<file path="src/rtl/ps2_pkg.sv">
// Shared PS/2 definitions: prefix bytes, handshake FSM states and the
// set-2 scan-code to ASCII table.
package ps2_pkg;

    localparam logic [7:0] PS2_BREAK = 8'hF0;
    localparam logic [7:0] PS2_EXT   = 8'hE0;

    typedef enum logic [1:0] {
        StIdle,
        StPop,
        StSettle
    } state_e;

    // Each entry is {scan_code, ascii}; codes not listed map to 0.
    localparam int unsigned ASCII_N = 38;
    localparam logic [15:0] ASCII_MAP [ASCII_N] = '{
        16'h1C41, 16'h3242, 16'h2143, 16'h2344, 16'h2445, 16'h2B46, 16'h3447,
        16'h3348, 16'h4349, 16'h3B4A, 16'h424B, 16'h4B4C, 16'h3A4D, 16'h314E,
        16'h444F, 16'h4D50, 16'h1551, 16'h2D52, 16'h1B53, 16'h2C54, 16'h3C55,
        16'h2A56, 16'h1D57, 16'h2258, 16'h3559, 16'h1A5A, 16'h4530, 16'h1631,
        16'h1E32, 16'h2633, 16'h2534, 16'h2E35, 16'h3636, 16'h3D37, 16'h3E38,
        16'h4639, 16'h2920, 16'h5A0D
    };

    function automatic logic [7:0] ps2_ascii(input logic [7:0] code);
        logic [7:0] res;
        res = 8'h00;
        for (int i = 0; i < ASCII_N; i++) begin
            if (ASCII_MAP[i][15:8] == code) res = ASCII_MAP[i][7:0];
        end
        return res;
    endfunction

endpackage

</file>
<file path="src/rtl/ps2_key_tracker_if.sv">
// FIFO-side bus between the ps2_keyboard receive FIFO (master) and the
// key tracker (slave).
interface ps2_key_tracker_if;

    logic [7:0] fifo_data;
    logic       fifo_ready;
    logic       fifo_overflow;
    logic       fifo_nextdata_n;

    modport master (
        output fifo_data,
        output fifo_ready,
        output fifo_overflow,
        input  fifo_nextdata_n
    );

    modport slave (
        input  fifo_data,
        input  fifo_ready,
        input  fifo_overflow,
        output fifo_nextdata_n
    );

endinterface

</file>
<file path="src/rtl/keycode_to_ascii.sv">
// Combinational scan-code to ASCII lookup; extended codes have no ASCII.
module keycode_to_ascii
    import ps2_pkg::*;
(
    input  logic [7:0] code,
    input  logic       ext,
    output logic [7:0] ascii
);

    assign ascii = ext ? 8'h00 : ps2_ascii(code);

endmodule

</file>
<file path="src/rtl/ps2_key_tracker.sv">
// PS/2 set-2 key tracker: pops bytes from the ps2_keyboard FIFO, decodes
// E0/F0 prefixes, tracks the held key, filters typematic repeats, counts
// presses and keeps a make-code history.
// Optional: define PS2_KEY_TRACKER_ASCII_EN to add the key_ascii output.
module ps2_key_tracker
    import ps2_pkg::*;
#(
    parameter int unsigned HIST_DEPTH = 3,
    parameter int unsigned CNT_W      = 8
) (
    input  logic                    clk,
    input  logic                    rst,
    ps2_key_tracker_if.slave        fifo,
    output logic [7:0]              key_code,
    output logic                    key_ext,
    output logic                    key_down,
    output logic                    key_event,
    output logic                    key_is_break,
    output logic [CNT_W-1:0]        press_count,
    output logic [8*HIST_DEPTH-1:0] hist,
    output logic                    ovf_sticky
`ifdef PS2_KEY_TRACKER_ASCII_EN
    ,
    output logic [7:0]              key_ascii
`endif
);

    state_e state_q, state_d;
    logic [7:0] byte_q, byte_d;
    logic nextdata_n_q, nextdata_n_d;
    logic brk_pend_q, brk_pend_d, ext_pend_q, ext_pend_d;
    // Held key is kept apart from key_code, which also follows breaks of other keys.
    logic [7:0] held_code_q, held_code_d;
    logic held_ext_q, held_ext_d;
    logic [7:0] key_code_q, key_code_d;
    logic key_ext_q, key_ext_d, key_down_q, key_down_d;
    logic key_event_q, key_event_d, key_is_break_q, key_is_break_d;
    logic [CNT_W-1:0] press_count_q, press_count_d;
    logic [8*HIST_DEPTH-1:0] hist_q, hist_d;
    logic ovf_q, ovf_d;
    logic held_match;

    // Handshake FSM: capture in IDLE, pop in POP, let the FIFO settle.
    always_comb begin
        state_d = state_q;
        byte_d  = byte_q;
        unique case (state_q)
            StIdle: begin
                if (fifo.fifo_ready) begin
                    byte_d  = fifo.fifo_data;
                    state_d = StPop;
                end
            end
            StPop:    state_d = StSettle;
            StSettle: state_d = StIdle;
            default:  state_d = StIdle;
        endcase
        // Registered strobe: low exactly while the FSM sits in POP.
        nextdata_n_d = (state_d != StPop);
        ovf_d = ovf_q | fifo.fifo_overflow;
    end

    assign held_match = key_down_q && (byte_q == held_code_q) && (ext_pend_q == held_ext_q);

    // Byte decode, performed once per consumed byte while in POP.
    always_comb begin
        brk_pend_d     = brk_pend_q;
        ext_pend_d     = ext_pend_q;
        held_code_d    = held_code_q;
        held_ext_d     = held_ext_q;
        key_code_d     = key_code_q;
        key_ext_d      = key_ext_q;
        key_down_d     = key_down_q;
        key_event_d    = 1'b0;
        key_is_break_d = key_is_break_q;
        press_count_d  = press_count_q;
        hist_d         = hist_q;
        if (state_q == StPop) begin
            if (byte_q == PS2_BREAK) begin
                brk_pend_d = 1'b1;
            end else if (byte_q == PS2_EXT) begin
                ext_pend_d = 1'b1;
            end else begin
                brk_pend_d = 1'b0;
                ext_pend_d = 1'b0;
                if (brk_pend_q) begin
                    key_code_d     = byte_q;
                    key_ext_d      = ext_pend_q;
                    key_is_break_d = 1'b1;
                    key_event_d    = 1'b1;
                    if (held_match) key_down_d = 1'b0;
                end else if (!held_match) begin
                    key_code_d     = byte_q;
                    key_ext_d      = ext_pend_q;
                    held_code_d    = byte_q;
                    held_ext_d     = ext_pend_q;
                    key_down_d     = 1'b1;
                    key_is_break_d = 1'b0;
                    key_event_d    = 1'b1;
                    press_count_d  = press_count_q + CNT_W'(1);
                    hist_d         = hist_q << 8;
                    hist_d[7:0]    = byte_q;
                end
            end
        end
    end

    // State register for the handshake and all tracked key state.
    always_ff @(posedge clk or posedge rst) begin
        if (rst) begin
            state_q        <= StIdle;
            byte_q         <= '0;
            nextdata_n_q   <= 1'b1;
            brk_pend_q     <= 1'b0;
            ext_pend_q     <= 1'b0;
            held_code_q    <= '0;
            held_ext_q     <= 1'b0;
            key_code_q     <= '0;
            key_ext_q      <= 1'b0;
            key_down_q     <= 1'b0;
            key_event_q    <= 1'b0;
            key_is_break_q <= 1'b0;
            press_count_q  <= '0;
            hist_q         <= '0;
            ovf_q          <= 1'b0;
        end else begin
            state_q        <= state_d;
            byte_q         <= byte_d;
            nextdata_n_q   <= nextdata_n_d;
            brk_pend_q     <= brk_pend_d;
            ext_pend_q     <= ext_pend_d;
            held_code_q    <= held_code_d;
            held_ext_q     <= held_ext_d;
            key_code_q     <= key_code_d;
            key_ext_q      <= key_ext_d;
            key_down_q     <= key_down_d;
            key_event_q    <= key_event_d;
            key_is_break_q <= key_is_break_d;
            press_count_q  <= press_count_d;
            hist_q         <= hist_d;
            ovf_q          <= ovf_d;
        end
    end

`ifdef PS2_KEY_TRACKER_ASCII_EN
    logic [7:0] ascii_next, key_ascii_q;

    keycode_to_ascii u_ascii (
        .code  (byte_q),
        .ext   (ext_pend_q),
        .ascii (ascii_next)
    );

    // ASCII follows key_code: it only moves when a make/break event fires.
    always_ff @(posedge clk or posedge rst) begin
        if (rst) begin
            key_ascii_q <= '0;
        end else if (key_event_d) begin
            key_ascii_q <= ascii_next;
        end
    end

    assign key_ascii = key_ascii_q;
`endif

    assign fifo.fifo_nextdata_n = nextdata_n_q;
    assign key_code     = key_code_q;
    assign key_ext      = key_ext_q;
    assign key_down     = key_down_q;
    assign key_event    = key_event_q;
    assign key_is_break = key_is_break_q;
    assign press_count  = press_count_q;
    assign hist         = hist_q;
    assign ovf_sticky   = ovf_q;

endmodule

</file>
<file path="src/flat_wrapper.sv">
// flat-port wrapper written by rule: the top's interface ports become plain ports
module ps2_key_tracker_flat import ps2_pkg::*;
#(
    parameter int unsigned HIST_DEPTH = 3,
    parameter int unsigned CNT_W      = 8
)
  (clk, rst, key_code, key_ext, key_down, key_event, key_is_break, press_count, hist, ovf_sticky, fifo_fifo_data, fifo_fifo_ready, fifo_fifo_overflow, fifo_fifo_nextdata_n);
  ps2_key_tracker_if fifo_i ();
  input  logic clk;
  input  logic rst;
  output logic [7:0] key_code;
  output logic key_ext;
  output logic key_down;
  output logic key_event;
  output logic key_is_break;
  output logic [CNT_W-1:0] press_count;
  output logic [8*HIST_DEPTH-1:0] hist;
  output logic ovf_sticky;
  input wire logic [$bits(fifo_i.fifo_data)-1:0] fifo_fifo_data;
  input wire logic [$bits(fifo_i.fifo_ready)-1:0] fifo_fifo_ready;
  input wire logic [$bits(fifo_i.fifo_overflow)-1:0] fifo_fifo_overflow;
  output wire logic [$bits(fifo_i.fifo_nextdata_n)-1:0] fifo_fifo_nextdata_n;
  assign fifo_i.fifo_data = fifo_fifo_data;
  assign fifo_i.fifo_ready = fifo_fifo_ready;
  assign fifo_i.fifo_overflow = fifo_fifo_overflow;
  assign fifo_fifo_nextdata_n = fifo_i.fifo_nextdata_n;
  ps2_key_tracker #(.HIST_DEPTH(HIST_DEPTH), .CNT_W(CNT_W)) u_core (.clk(clk), .rst(rst), .fifo(fifo_i), .key_code(key_code), .key_ext(key_ext), .key_down(key_down), .key_event(key_event), .key_is_break(key_is_break), .press_count(press_count), .hist(hist), .ovf_sticky(ovf_sticky));
endmodule
</file>
<file path="config.mk">
export PLATFORM = ihp-sg13g2
export DESIGN_NAME = ps2_key_tracker_flat
export DESIGN_NICKNAME = d
export VERILOG_FILES = /design/src/rtl/ps2_pkg.sv /design/src/rtl/ps2_key_tracker_if.sv /design/src/rtl/keycode_to_ascii.sv /design/src/rtl/ps2_key_tracker.sv /design/src/flat_wrapper.sv
export SDC_FILE = /design/constraint.sdc
export NUM_CORES = 1
export LEC_CHECK = 0
export ABC_CLOCK_PERIOD_IN_PS = 1850
export BUFFER_PORTS_ARGS = -buffer_cell sg13g2_buf_2
export CORE_ASPECT_RATIO = 1.4
export CORE_UTILIZATION = 25
export DETAILED_ROUTE_END_ITERATION = 12
export PLACE_DENSITY = 0.41
export SYNTH_ARGS = -nofsm -noshare
export SYNTH_HDL_FRONTEND = slang
export SYNTH_SLANG_ARGS = --single-unit
</file>
<file path="constraint.sdc">
create_clock -name clk -period 1.85 [get_ports clk]
set_input_delay 0.37 -clock clk [delete_from_list [all_inputs] [get_ports clk]]
set_output_delay 0.37 -clock clk [all_outputs]
set_load 0.005 [all_outputs]
</file>
==> PnR_summary.wiki, run 1 <==
{| class="wikitable"
! Metric !! Value
|-
| Max Cap Violations || 0
|-
| Number of sinks on the clock net || 59
|-
| YS warnings || 1
|-
| Compound-cell area share of the yosys netlist || 1.446%
|-
| Root Driver || sg13g2_buf_8
|-
| Register-to-register setup slack || 360 ps
|-
| Number of global-route vias before repair || 1652
|-
| Failing checks || fanout limit
|-
| Simple-gate share of the synthesized area || 6.815%
|-
| Full die area || 0.02821 mm2
|-
| Sequential cell area in the final layout || 0.002890 mm2
|-
| Delay of the slowest critical-path stage || 250 ps
|-
| Half-perimeter wire length after detailed placement || 6277 um
|-
| Total negative slack for setup checks || 0 ps
|-
| Post-CTS setup buffer count || 0
|-
| Per-instance average area after synthesis || 26.62 um2
|-
| Count of vias placed by the detailed router || 1452
|-
| Routed wire length per instance || 32.04 um
|-
| Leakage power total || 764.8 nW
|-
| Mapped Cells || 165
|-
| Worst Setup End Kind || flip-flop
|-
| Clock-pin transition on the worst setup and hold timing paths || 30 ps
|-
| Global-route usage over all layers || 4.400%
|-
| Launch point of the worst path || u_core.byte_q[6]
|-
| Unrepaired setup endpoints after global routing || false
|-
| Maximum number of pins on one net before global-route repair || 17
|-
| Depth of the critical timing path with buffers and inverters included || 6
|-
| Most numerous cell in the Yosys netlist || sg13g2_dfrbpq_1
|-
| Peak clock frequency supported by timing || 672.2 MHz
|-
| DR iter-0 viols || 56
|-
| Wire length of the first global-routing pass || 12660 um
|-
| Count of final hold-check violations || 0
|-
| Post-Syn Area || 0.004393 mm2
|-
| Worst-case vdd ir drop || 11750 uV
|-
| Clock tree from TritonCTS || built
|-
| Worst EP required || 2020 ps
|-
| Data arrival time at the worst-slack endpoint || 1660 ps
|-
| Row cnt || 41
|-
| Placer congestion estimate || 0.4817
|-
| Number of clock buffers inserted by TritonCTS || 17
|-
| Tap cell count || 0
|-
| Syn Nets || 177
|-
| Post-synth top flop || sg13g2_dfrbpq_1
|-
| Number of antenna violations at the first check in global routing || 0
|-
| Setup violation total in the final timing report || 0
|-
| Crit-path leading delay family || simple AND/OR/NAND/NOR gates
|-
| Ordered cell list for the critical path || xor2_1, nor4_1, nand4_1, nand2_2, buf_1, mux2_1
|-
| Startpoint kind of the worst setup timing path || flip-flop
|-
| Minimum clock period || 1488 ps
|-
| Number of fill cells || 1108
|-
| Count of H-tree levels built during CTS || 4
|-
| Avg Vias per Cell || 5.672
|-
| Insertion delay to the later sink of the worst-skew pair || 290 ps
|-
| Combinational family with the most area after synthesis || multiplexers
|-
| Die boundary width || 147.0 um
|-
| Worst path bufs/invs || 1
|-
| Port Buffers || 57
|-
| Global-route congestion overflow total || 0
|-
| Max-fanout violation count || 1
|-
| Number of register bits inferred by synthesis || 59
|-
| Reg-to-reg endpoint || u_core.hist[16]
|-
| Portion of synthesized cell area occupied by the leading cell type || 65.80%
|-
| Multiplexer share of the synthesized area || 16.98%
|-
| Slowest stage cell, crit path || sg13g2_nor4_1
|-
| Count of boundary I/O pins || 58
|-
| Top cells by area in the synthesized netlist || sg13g2_dfrbpq_1 (66%), sg13g2_mux2_1 (17%), sg13g2_xnor2_1 (3.0%)
|-
| Area occupied by multi-input gates || 0.001355 mm2
|-
| Final number of max-transition violations || 0
|-
| DRC || 0
|-
| Share of the clock period used by the worst path after layout || 80.41%
|-
| Number of unique standard cell types used by synthesis || 28
|-
| Maximum fanout encountered on the critical timing path || 7
|-
| Core region area || 0.01726 mm2
|-
| Xor and xnor fraction of the mapped netlist area || 5.618%
|-
| Ant. Diodes || 0
|-
| Number of nets in the layout || 265
|-
| Buffer levels on the longest clock path || 2
|-
| Pin slew with the least headroom to its limit || 311.0 ps
|-
| Vertical die dimension || 191.8 um
|-
| Commonest cells in the synthesized netlist || sg13g2_dfrbpq_1 (59), sg13g2_mux2_1 (40), sg13g2_xnor2_1 (9)
|-
| Cell depth of the worst flop-to-flop path || 6
|-
| Worst min path class || primary input to flip-flop
|-
| Hold-fix buffers at CTS || 0
|-
| Crit path to || u_core.hist[16]
|-
| Length of the first detailed-routing pass in iterations || 4
|-
| Category of the most critical setup path || flip-flop to flip-flop
|-
| Fraction of layout cells with a size suffix above 1 || 30.86%
|-
| Cell type contributing the most total cell area after synthesis || sg13g2_dfrbpq_1
|-
| Antenna violation net count after detailed routing || 0
|-
| Effective utilization at floorplan || 25.45%
|-
| Sequential element share of the synthesized area || 65.80%
|-
| Worst R2R Start || u_core.byte_q[6]
|-
| Cells resized by post-CTS repair || 0
|-
| Max-slew headroom at the worst pin || 87.60%
|-
| Status || finished, violations left
|-
| Post-Route Utilization || 33.14%
|-
| Syn-to-layout area delta || 30.19%
|-
| Total power divided by cell area || 927.5 mW/mm2
|-
| Wire length reported by the detailed router || 8203 um
|-
| Setup skew after layout || 5.595 ps
|}
## tightest hold or removal path, stage by stage
cell and delay (ps):
sg13g2_buf_2 60, sg13g2_nand2_1 30, sg13g2_o21ai_1 40
## metrics by stage
stage | area, um2 | hold slack (ps) | worst slack, ps | power (mW) | cells
after floorplan | 4393 | 268.0 | 237.3 | 3.104 | 165
after global placement | 4942 | 274.7 | 331.4 | 3.587 | 234
after detailed placement | 4942 | 275.0 | 326.1 | 3.585 | 234
after CTS | 5719 | 223.9 | 309.4 | 5.387 | 256
after global routing | 5719 | 224.6 | 203.0 | 5.564 | 256
final | 5719 | 238.3 | 362.4 | 5.304 | 256
## kinds of logic after synthesis
group	count (synthesis)
buffers and inverters	12
XOR/XNOR	17
AND/OR/NAND/NOR	29
flip-flops	59
AO/OA/AOI/OAI	7
multiplexers	41
## worst min path at each step
stage	to	startpoint	cells past startpoint
2_1_floorplan	u_core.press_count[7]	u_core.press_count[7]	1
3_3_place_gp	u_core.press_count[7]	u_core.press_count[7]	1
3_5_place_dp	u_core.press_count[7]	u_core.press_count[7]	1
4_1_cts	u_core.byte_q[4]	fifo_fifo_data[4]	3
5_1_grt	u_core.ovf_sticky	fifo_fifo_overflow	2
6_report	u_core.byte_q[4]	fifo_fifo_data[4]	3
## routing by layer
metal	routed length, um	vias to the layer above	track usage, %
Metal5	0	-	0
Metal4	20	0	0
Metal3	3476	6	6.743
Metal2	4706	643	11.41
Metal1	-	803	-
## where the power goes
part           switching, mW  internal, mW
registers              0.268          2.40
logic                  0.306         0.553
clock network          0.476          1.30
total                   1.05          4.25
## cell type report
| class | instances | area share (%) |
|---|---|---|
| Multi-Input combinational cell | 94 | 23.70 |
| Sequential cell | 59 | 50.54 |
| Clock buffer | 17 | 13.10 |
| Timing Repair Buffer | 75 | 11.61 |
| Clock inverter | 5 | 0.4759 |
| Inverter | 6 | 0.5711 |
## registers in the layout (all words and copies together) (netlist names)
register and count:
u_core.key_code 8, u_core.key_ext 1, u_core.held_ext_q 1, u_core.brk_pend_q 1, u_core.byte_q 8, u_core.ovf_sticky 1, u_core.press_count 8, u_core.key_event 1
u_core.key_down 1, u_core.ext_pend_q 1, u_core.key_is_break 1, u_core.state_q 2, u_core.hist 24, u_core.fifo.fifo_nextdata_n 1
## placed cells by master, fill, tap and decap left out, drive strengths merged
cell | synthesis | routed
nor3 | 2 | 2
xnor2 | 9 | 9
dfrbpq | 59 | 59
mux2 | 41 | 41
and2 | 2 | 2
nand2 | 2 | 2
xor2 | 8 | 8
and3 | 2 | 2
nand4 | 4 | 4
inv | 6 | 11
o21ai | 4 | 4
or2 | 1 | 1
nand2b | 4 | 4
nand3b | 1 | 1
nor2 | 3 | 3
nor4 | 3 | 3
buf | 6 | 92
nand3 | 4 | 4
and4 | 1 | 1
a21oi | 3 | 3
(Power assumes the default switching activity.)
==> run 2, diff against run 1 <==
--- a/config.mk
+++ b/config.mk
@@ -5,7 +5,7 @@
 export SDC_FILE = /design/constraint.sdc
 export NUM_CORES = 1
 export LEC_CHECK = 0
-export ABC_CLOCK_PERIOD_IN_PS = 1850
+export ABC_CLOCK_PERIOD_IN_PS = 1520
 export BUFFER_PORTS_ARGS = -buffer_cell sg13g2_buf_2
 export CORE_ASPECT_RATIO = 1.4
 export CORE_UTILIZATION = 25
==> constraint.sdc (replaced) <==
create_clock -name clk -period 1.52 [get_ports clk]
set_input_delay 0.304 -clock clk [delete_from_list [all_inputs] [get_ports clk]]
set_output_delay 0.304 -clock clk [all_outputs]
set_load 0.005 [all_outputs]
==> run 2 against run 1 <==
The run still ends with fanout limit unresolved. Register-to-register slack got worse by 180 ps. Critical path depth increased by 1. Critical path type unchanged. Highest routed layer unchanged. First-iteration DRC count decreased by 21%. Design area increased by 2.1%. Cell count increased by 3.9%. Fmax increased by 11%. Non-clock buffer count increased by 10. Largest cell class unchanged. Die area unchanged.
==> PnR_summary.wiki, run 2 (synthesis results as in run 1) <==
{| class="wikitable"
! Metric !! Value
|-
| Status || finished, violations left (unchanged)
|-
| Failing checks || fanout limit (unchanged)
|-
| Syn-to-layout area delta || 32.88% (was 30.19%)
|-
| Commonest cells after routing, fill and taps aside || sg13g2_buf_2 (61), sg13g2_dfrbpq_1 (59), sg13g2_mux2_1 (40), sg13g2_buf_1 (21), sg13g2_buf_16 (16) (was sg13g2_dfrbpq_1 (59), sg13g2_buf_2 (57), sg13g2_mux2_1 (40), sg13g2_buf_1 (17), sg13g2_buf_16 (16))
|-
| Count of vias placed by the detailed router || 1511 (was 1452)
|-
| Vertical die dimension || 191.8 um (unchanged)
|-
| Ant. Diodes || 0 (unchanged)
|-
| Peak clock frequency supported by timing || 749.5 MHz (was 672.2 MHz)
|-
| Row cnt || 41 (unchanged)
|-
| Global-route congestion overflow total || 0 (unchanged)
|-
| Reg-to-reg endpoint || u_core.key_code[0] (was u_core.hist[16])
|-
| Sequential cell area in the final layout || 0.002890 mm2 (unchanged)
|-
| Max-fanout violation count || 1 (unchanged)
|-
| Setup violation total in the final timing report || 0 (unchanged)
|-
| Worst EP required || 1690 ps (was 2020 ps)
|-
| Startpoint kind of the worst setup timing path || flip-flop (unchanged)
|-
| Count of boundary I/O pins || 58 (unchanged)
|-
| Root Driver || sg13g2_buf_8 (unchanged)
|-
| Sequential share of power || 49.3% (was 50.3%)
|-
| Hold-fix buffers at CTS || 0 (unchanged)
|-
| Number of sinks on the clock net || 59 (unchanged)
|-
| Share of total power consumed by net switching || 19.98% (was 19.78%)
|-
| Fraction of layout cells with a size suffix above 1 || 33.08% (was 30.86%)
|-
| Half-perimeter wire length after detailed placement || 6346 um (was 6277 um)
|-
| Wire length reported by the detailed router || 8297 um (was 8203 um)
|-
| Number of global-route vias before repair || 1652 (unchanged)
|-
| Core region area || 0.01726 mm2 (unchanged)
|-
| Count of final hold-check violations || 0 (unchanged)
|-
| Cells resized by post-CTS repair || 0 (unchanged)
|-
| Full die area || 0.02821 mm2 (unchanged)
|-
| Number of nets in the layout || 275 (was 265)
|-
| Effective utilization at floorplan || 25.45% (unchanged)
|-
| Final-layout worst hold slack || 175.0 ps (was 238.3 ps)
|-
| Maximum number of pins on one net before global-route repair || 17 (unchanged)
|-
| Max Cap Violations || 0 (unchanged)
|-
| Final number of max-transition violations || 0 (unchanged)
|-
| Register-to-register setup slack || 190 ps (was 360 ps)
|-
| Avg Vias per Cell || 5.680 (was 5.672)
|-
| DRC || 0 (unchanged)
|-
| Summed area of non-filler cells in the final layout || 0.005837 mm2 (was 0.005719 mm2)
|-
| Clock-pin transition on the worst setup and hold timing paths || 30 ps (about the same)
|-
| Minimum clock period || 1334 ps (was 1488 ps)
|-
| Global-route usage over all layers || 4.290% (was 4.400%)
|-
| Crit path to || u_core.key_code[0] (was u_core.hist[16])
|-
| Logic pwr share || 17.6% (was 16.2%)
|-
| Placer congestion estimate || 0.4902 (was 0.4817)
|-
| Total negative slack for setup checks || 0 ps (unchanged)
|-
| Cell depth of the worst flop-to-flop path || 7 (was 6)
|-
| Number of antenna violations at the first check in global routing || 0 (unchanged)
|-
| Buffer levels on the longest clock path || 2 (unchanged)
|-
| Length of the first detailed-routing pass in iterations || 4 (unchanged)
|-
| Antenna violation net count after detailed routing || 0 (unchanged)
|-
| Category of the most critical setup path || flip-flop to flip-flop (unchanged)
|-
| Most common cell after layout, fill and taps aside || sg13g2_buf_2 (was sg13g2_dfrbpq_1)
|-
| Worst R2R Start || u_core.byte_q[3] (was u_core.byte_q[6])
|-
| Post-Route Utilization || 33.82% (was 33.14%)
|-
| Tap cell count || 0 (unchanged)
|-
| Count of H-tree levels built during CTS || 4 (unchanged)
|-
| Standard cell area after detailed placement || 0.005039 mm2 (was 0.004942 mm2)
|-
| Launch point of the worst path || u_core.byte_q[3] (was u_core.byte_q[6])
|-
| Worst min path class || primary input to flip-flop (unchanged)
|-
| Post-CTS setup buffer count || 0 (unchanged)
|-
| Net Switching || 1.304 mW (was 1.049 mW)
|-
| DR iter-0 viols || 44 (was 56)
|-
| Metal3 layer wire length in the routed design || 3485 um (was 3476 um)
|-
| Die boundary width || 147.0 um (unchanged)
|-
| Insertion delay to the later sink of the worst-skew pair || 290 ps (about the same)
|-
| Setup skew after layout || 6.493 ps (was 5.595 ps)
|-
| Number of clock buffers inserted by TritonCTS || 17 (unchanged)
|-
| Worst Setup End Kind || flip-flop (unchanged)
|-
| Internal power contribution || 5.221 mW (was 4.254 mW)
|-
| Total power divided by cell area || 1118 mW/mm2 (was 927.5 mW/mm2)
|-
| Routed wl Metal4 || 7 um (was 20 um)
|-
| Port Buffers || 57 (unchanged)
|-
| Routed wire length per instance || 31.19 um (was 32.04 um)
|-
| Worst-case vdd ir drop || 8363 uV (was 11750 uV)
|-
| Data arrival time at the worst-slack endpoint || 1510 ps (was 1660 ps)
|-
| Leakage power total || 758.2 nW (was 764.8 nW)
|-
| Top routing layer in use || Metal4 (unchanged)
|-
| Share of the clock period used by the worst path after layout || 87.78% (was 80.41%)
|-
| Max reg flops || 24 (unchanged)
|-
| Pin slew with the least headroom to its limit || 296.2 ps (was 311.0 ps)
|-
| Number of fill cells || 1098 (was 1108)
|-
| Clock power frac || 33.1% (was 33.5%)
|-
| Maximum fanout encountered on the critical timing path || 8 (was 7)
|-
| Clock tree from TritonCTS || built (unchanged)
|-
| Max-slew headroom at the worst pin || 88.19% (was 87.60%)
|-
| Unrepaired setup endpoints after global routing || false (unchanged)
|-
| Area occupied by multi-input gates || 0.001377 mm2 (was 0.001355 mm2)
|-
| Length of routed wiring on Metal2 || 4804 um (was 4706 um)
|-
| Wire length of the first global-routing pass || 12460 um (was 12660 um)
|}
==> run 2: changes by cell type in the layout (fill, tap and decap cells not counted), sizes merged <==
cell and change:
buf +10
==> run 2: how the worst min path moves through the flow <==
stage          depth (start not counted)                   from               endpoint
6_report                               3      fifo_fifo_data[4]       u_core.byte_q[4]
3_3_place_gp                           1  u_core.press_count[7]  u_core.press_count[7]
4_1_cts                                3      fifo_fifo_data[4]       u_core.byte_q[4]
5_1_grt                                3      fifo_fifo_data[4]       u_core.byte_q[4]
3_5_place_dp                           1  u_core.press_count[7]  u_core.press_count[7]
2_1_floorplan                          1  u_core.press_count[7]  u_core.press_count[7]
==> run 2: power groups by stage <==
stage	clock network [mW]	logic, mW	registers, mW
2_1_floorplan	0	0.585	3.19
3_3_place_gp	0	1.17	3.25
3_5_place_dp	0	1.17	3.25
4_1_cts	2.20	1.17	3.24
5_1_grt	2.26	1.27	3.30
6_report	2.16	1.15	3.21
==> run 2: final cells by class <==
cell class / count / area share (%)
Multi-Input combinational cell: 94 / 23.59
Sequential cell: 59 / 49.52
Clock buffer: 17 / 12.84
Timing Repair Buffer: 85 / 12.99
Clock inverter: 5 / 0.4663
Inverter: 6 / 0.5906
==> run 2: through the flow <==
stage	worst slack, ps	total power [mW]	std cells
after floorplan	317.0	3.774	165
after global placement	117.0	4.417	244
after detailed placement	135.2	4.418	244
after CTS	121.4	6.607	266
after global routing	35.38	6.830	266
final	185.8	6.526	266
==> run 2: metal layers <==
metal | vias to the layer above | track usage (%)
Metal5 | - | 0
Metal4 | 0 | 0
Metal3 | 4 | 6.469
Metal2 | 682 | 11.27
Metal1 | 825 | -
==> run 2: worst max-delay path, cell delays in order, from the launching register on <==
cell	delay (ps)
sg13g2_dfrbpq_1	250
sg13g2_nand2b_1	100
sg13g2_nor4_1	60
sg13g2_buf_1	100
sg13g2_nand2b_1	150
sg13g2_a21oi_1	180
sg13g2_buf_4	190
sg13g2_mux2_1	170
==> run 3, diff against run 2 <==
--- a/config.mk
+++ b/config.mk
@@ -5,7 +5,7 @@
 export SDC_FILE = /design/constraint.sdc
 export NUM_CORES = 1
 export LEC_CHECK = 0
-export ABC_CLOCK_PERIOD_IN_PS = 1520
+export ABC_CLOCK_PERIOD_IN_PS = 1500
 export BUFFER_PORTS_ARGS = -buffer_cell sg13g2_buf_2
 export CORE_ASPECT_RATIO = 1.4
 export CORE_UTILIZATION = 25
==> constraint.sdc (replaced) <==
create_clock -name clk -period 1.5 [get_ports clk]
set_input_delay 0.3 -clock clk [delete_from_list [all_inputs] [get_ports clk]]
set_output_delay 0.3 -clock clk [all_outputs]
set_load 0.005 [all_outputs]
==> run 3 against run 2 <==
The run still ends with fanout limit unresolved. Critical endpoint is now u_core.hist[9]. Non-clock buffer count shrank 2. Utilization shrank 0.28 points. Largest power group unchanged. Wire length down 1.1%.
==> PnR_summary.wiki, run 3 (synthesis results as in run 1) <==
{| class="wikitable"
! Metric !! Value
|-
| Ordered cell list for the critical path || xor2_1, nor4_1, nand4_1, nand2_2, buf_4, mux2_1 (was nand2b_1, nor4_1, buf_1, nand2b_1, a21oi_1, buf_4, mux2_1)
|-
| Minimum clock period || 1320 ps (was 1334 ps)
|-
| Wire length reported by the detailed router || 8207 um (was 8297 um)
|-
| Worst-case vdd ir drop || 6657 uV (was 8363 uV)
|-
| Data arrival time at the worst-slack endpoint || 1500 ps (was 1510 ps)
|-
| Routed wire length per instance || 31.09 um (was 31.19 um)
|-
| Metal3 layer wire length in the routed design || 3471 um (was 3485 um)
|-
| Syn-to-layout area delta || 31.76% (was 32.88%)
|-
| Summed area of non-filler cells in the final layout || 0.005788 mm2 (was 0.005837 mm2)
|-
| Maximum fanout encountered on the critical timing path || 8 (unchanged)
|-
| Vertical die dimension || 191.8 um (unchanged)
|-
| Clock power frac || 33.4% (was 33.1%)
|-
| Delay of the slowest critical-path stage || 220 ps (was 250 ps)
|-
| Worst R2R Start || u_core.byte_q[1] (was u_core.byte_q[3])
|-
| Length of routed wiring on Metal2 || 4703 um (was 4804 um)
|-
| Ant. Diodes || 0 (unchanged)
|-
| Setup skew after layout || 6.002 ps (was 6.493 ps)
|-
| Number of clock buffers inserted by TritonCTS || 17 (unchanged)
|-
| Placed cell count || 242 (was 244)
|-
| Avg Vias per Cell || 5.636 (was 5.680)
|-
| Failing checks || fanout limit (unchanged)
|-
| Cells resized by post-CTS repair || 0 (unchanged)
|-
| Non-Filler Instances || 264 (was 266)
|-
| Root Driver || sg13g2_buf_8 (unchanged)
|-
| Count of H-tree levels built during CTS || 4 (unchanged)
|-
| Buffer levels on the longest clock path || 2 (unchanged)
|-
| Post-Route Utilization || 33.54% (was 33.82%)
|-
| Commonest cells after routing, fill and taps aside || sg13g2_buf_2 (63), sg13g2_dfrbpq_1 (59), sg13g2_mux2_1 (40), sg13g2_buf_1 (18), sg13g2_buf_16 (16) (was sg13g2_buf_2 (61), sg13g2_dfrbpq_1 (59), sg13g2_mux2_1 (40), sg13g2_buf_1 (21), sg13g2_buf_16 (16))
|-
| Half-perimeter wire length after detailed placement || 6270 um (was 6346 um)
|-
| Most common cell after layout, fill and taps aside || sg13g2_buf_2 (unchanged)
|-
| Number of antenna violations at the first check in global routing || 0 (unchanged)
|-
| Register-to-register setup slack || 180 ps (was 190 ps)
|-
| Effective utilization at floorplan || 25.45% (unchanged)
|-
| Clock-pin transition on the worst setup and hold timing paths || 30 ps (about the same)
|-
| Fraction of layout cells with a size suffix above 1 || 32.95% (was 33.08%)
|-
| Routed wl Metal4 || 33 um (was 7 um)
|-
| Core region area || 0.01726 mm2 (unchanged)
|-
| Number of global-route vias before repair || 1720 (was 1652)
|-
| Count of final hold-check violations || 0 (unchanged)
|-
| Pin slew with the least headroom to its limit || 292.8 ps (was 296.2 ps)
|-
| Port Buffers || 57 (unchanged)
|-
| Status || finished, violations left (unchanged)
|-
| Wire length of the first global-routing pass || 12470 um (was 12460 um)
|-
| Overall power after layout || 6.572 mW (was 6.526 mW)
|-
| Sequential share of power || 49.8% (was 49.3%)
|-
| Internal power contribution || 5.272 mW (was 5.221 mW)
|-
| Number of nets in the layout || 273 (was 275)
|-
| Category of the most critical setup path || flip-flop to flip-flop (unchanged)
|-
| Worst Min Path Start || fifo_fifo_data[4] (unchanged)
|-
| Unrepaired setup endpoints after global routing || false (unchanged)
|-
| Slowest stage cell, crit path || sg13g2_dfrbpq_1 (unchanged)
|-
| Number of sinks on the clock net || 59 (unchanged)
|-
| Peak clock frequency supported by timing || 757.3 MHz (was 749.5 MHz)
|-
| Number of fill cells || 1105 (was 1098)
|-
| Sequential cell area in the final layout || 0.002890 mm2 (unchanged)
|-
| Total power divided by cell area || 1135 mW/mm2 (was 1118 mW/mm2)
|-
| Global-route usage over all layers || 4.357% (was 4.290%)
|-
| Hold-fix buffers at CTS || 0 (unchanged)
|-
| Worst Setup End Kind || flip-flop (unchanged)
|-
| DR iter-0 viols || 56 (was 44)
|-
| Area occupied by multi-input gates || 0.001355 mm2 (was 0.001377 mm2)
|-
| Least setup slack across all paths after layout || 179.6 ps (was 185.8 ps)
|-
| Setup violation total in the final timing report || 0 (unchanged)
|-
| Standard cell area after detailed placement || 0.005011 mm2 (was 0.005039 mm2)
|-
| Final number of max-transition violations || 0 (unchanged)
|-
| Clock tree from TritonCTS || built (unchanged)
|-
| Logic pwr share || 16.8% (was 17.6%)
|-
| Global-route congestion overflow total || 0 (unchanged)
|-
| Startpoint kind of the worst setup timing path || flip-flop (unchanged)
|-
| DRC || 0 (unchanged)
|-
| Max-fanout violation count || 1 (unchanged)
|-
| Worst EP required || 1680 ps (was 1690 ps)
|-
| Max Cap Violations || 0 (unchanged)
|-
| Pre-CTS setup slack || 154.5 ps (was 135.2 ps)
|-
| Maximum number of pins on one net before global-route repair || 17 (unchanged)
|-
| Post-CTS setup buffer count || 0 (unchanged)
|-
| Antenna violation net count after detailed routing || 0 (unchanged)
|-
| Top routing layer in use || Metal4 (unchanged)
|-
| Share of the clock period used by the worst path after layout || 88.03% (was 87.78%)
|-
| Die boundary width || 147.0 um (unchanged)
|-
| Max reg flops || 24 (unchanged)
|-
| Placer congestion estimate || 0.4781 (was 0.4902)
|-
| Row cnt || 41 (unchanged)
|-
| Tap cell count || 0 (unchanged)
|-
| Share of total power consumed by net switching || 19.77% (was 19.98%)
|-
| Worst min path class || primary input to flip-flop (unchanged)
|-
| Count of vias placed by the detailed router || 1488 (was 1511)
|-
| Full die area || 0.02821 mm2 (unchanged)
|-
| Insertion delay to the later sink of the worst-skew pair || 290 ps (about the same)
|-
| Total negative slack for setup checks || 0 ps (unchanged)
|-
| Leakage power total || 759.8 nW (was 758.2 nW)
|-
| Net Switching || 1.299 mW (was 1.304 mW)
|-
| Count of boundary I/O pins || 58 (unchanged)
|-
| Final-layout worst hold slack || 169.8 ps (was 175.0 ps)
|-
| Length of the first detailed-routing pass in iterations || 4 (unchanged)
|-
| Max-slew headroom at the worst pin || 88.32% (was 88.19%)
|-
| Launch point of the worst path || u_core.byte_q[1] (was u_core.byte_q[3])
|}
run 3: cell types whose count changed in the layout (fill, tap and decap cells not counted), sizes merged:
| cell | previous run | this run |
|---|---|---|
| buf | 102 | 100 |
run 3: final cells by class:
type                       instances  area share, %
timing repair buffer              83          12.63
clock inverter                     5         0.4702
clock buffer                      17          12.95
inverter                           6         0.5956
multi-input combinational         94          23.42
sequential                        59          49.94
run 3: path summary, 6_finish.rpt:
| kind | endpoint | cells after the start |
|---|---|---|
| setup / recovery | u_core.hist[9] | 6 |
| hold / removal | u_core.byte_q[4] | 3 |
| setup reg to reg | u_core.hist[9] | 6 |
| hold reg to reg | u_core.press_count[7] | 1 |
| max in group asynchronous | u_core.hist[14] | 4 |
| min in group asynchronous | u_core.press_count[7] | 2 |
run 3: layer usage:
layer   global-route usage [%]  vias up
Metal1                       -      823
Metal2                   11.51      659
Metal4                 0.03280        0
Metal5                       0        -
Metal3                   6.494        6
run 3: worst max-delay path, delay by kind of cell, from the launching register on:
kind / cells / cell delay [ps]
xor gates and xnor gates: 1 / 120
muxes: 1 / 170
DFF: 1 / 220
and+or+nand+nor: 3 / 540
buffers and inverters: 1 / 160
run 3: power by group through the flow:
stage	registers [mW]	clock network [mW]	logic, mW
after floorplan	3.23	0	0.593
after global placement	3.31	0	1.14
after detailed placement	3.31	0	1.14
after CTS	3.30	2.23	1.14
after global routing	3.36	2.32	1.22
final	3.27	2.19	1.11
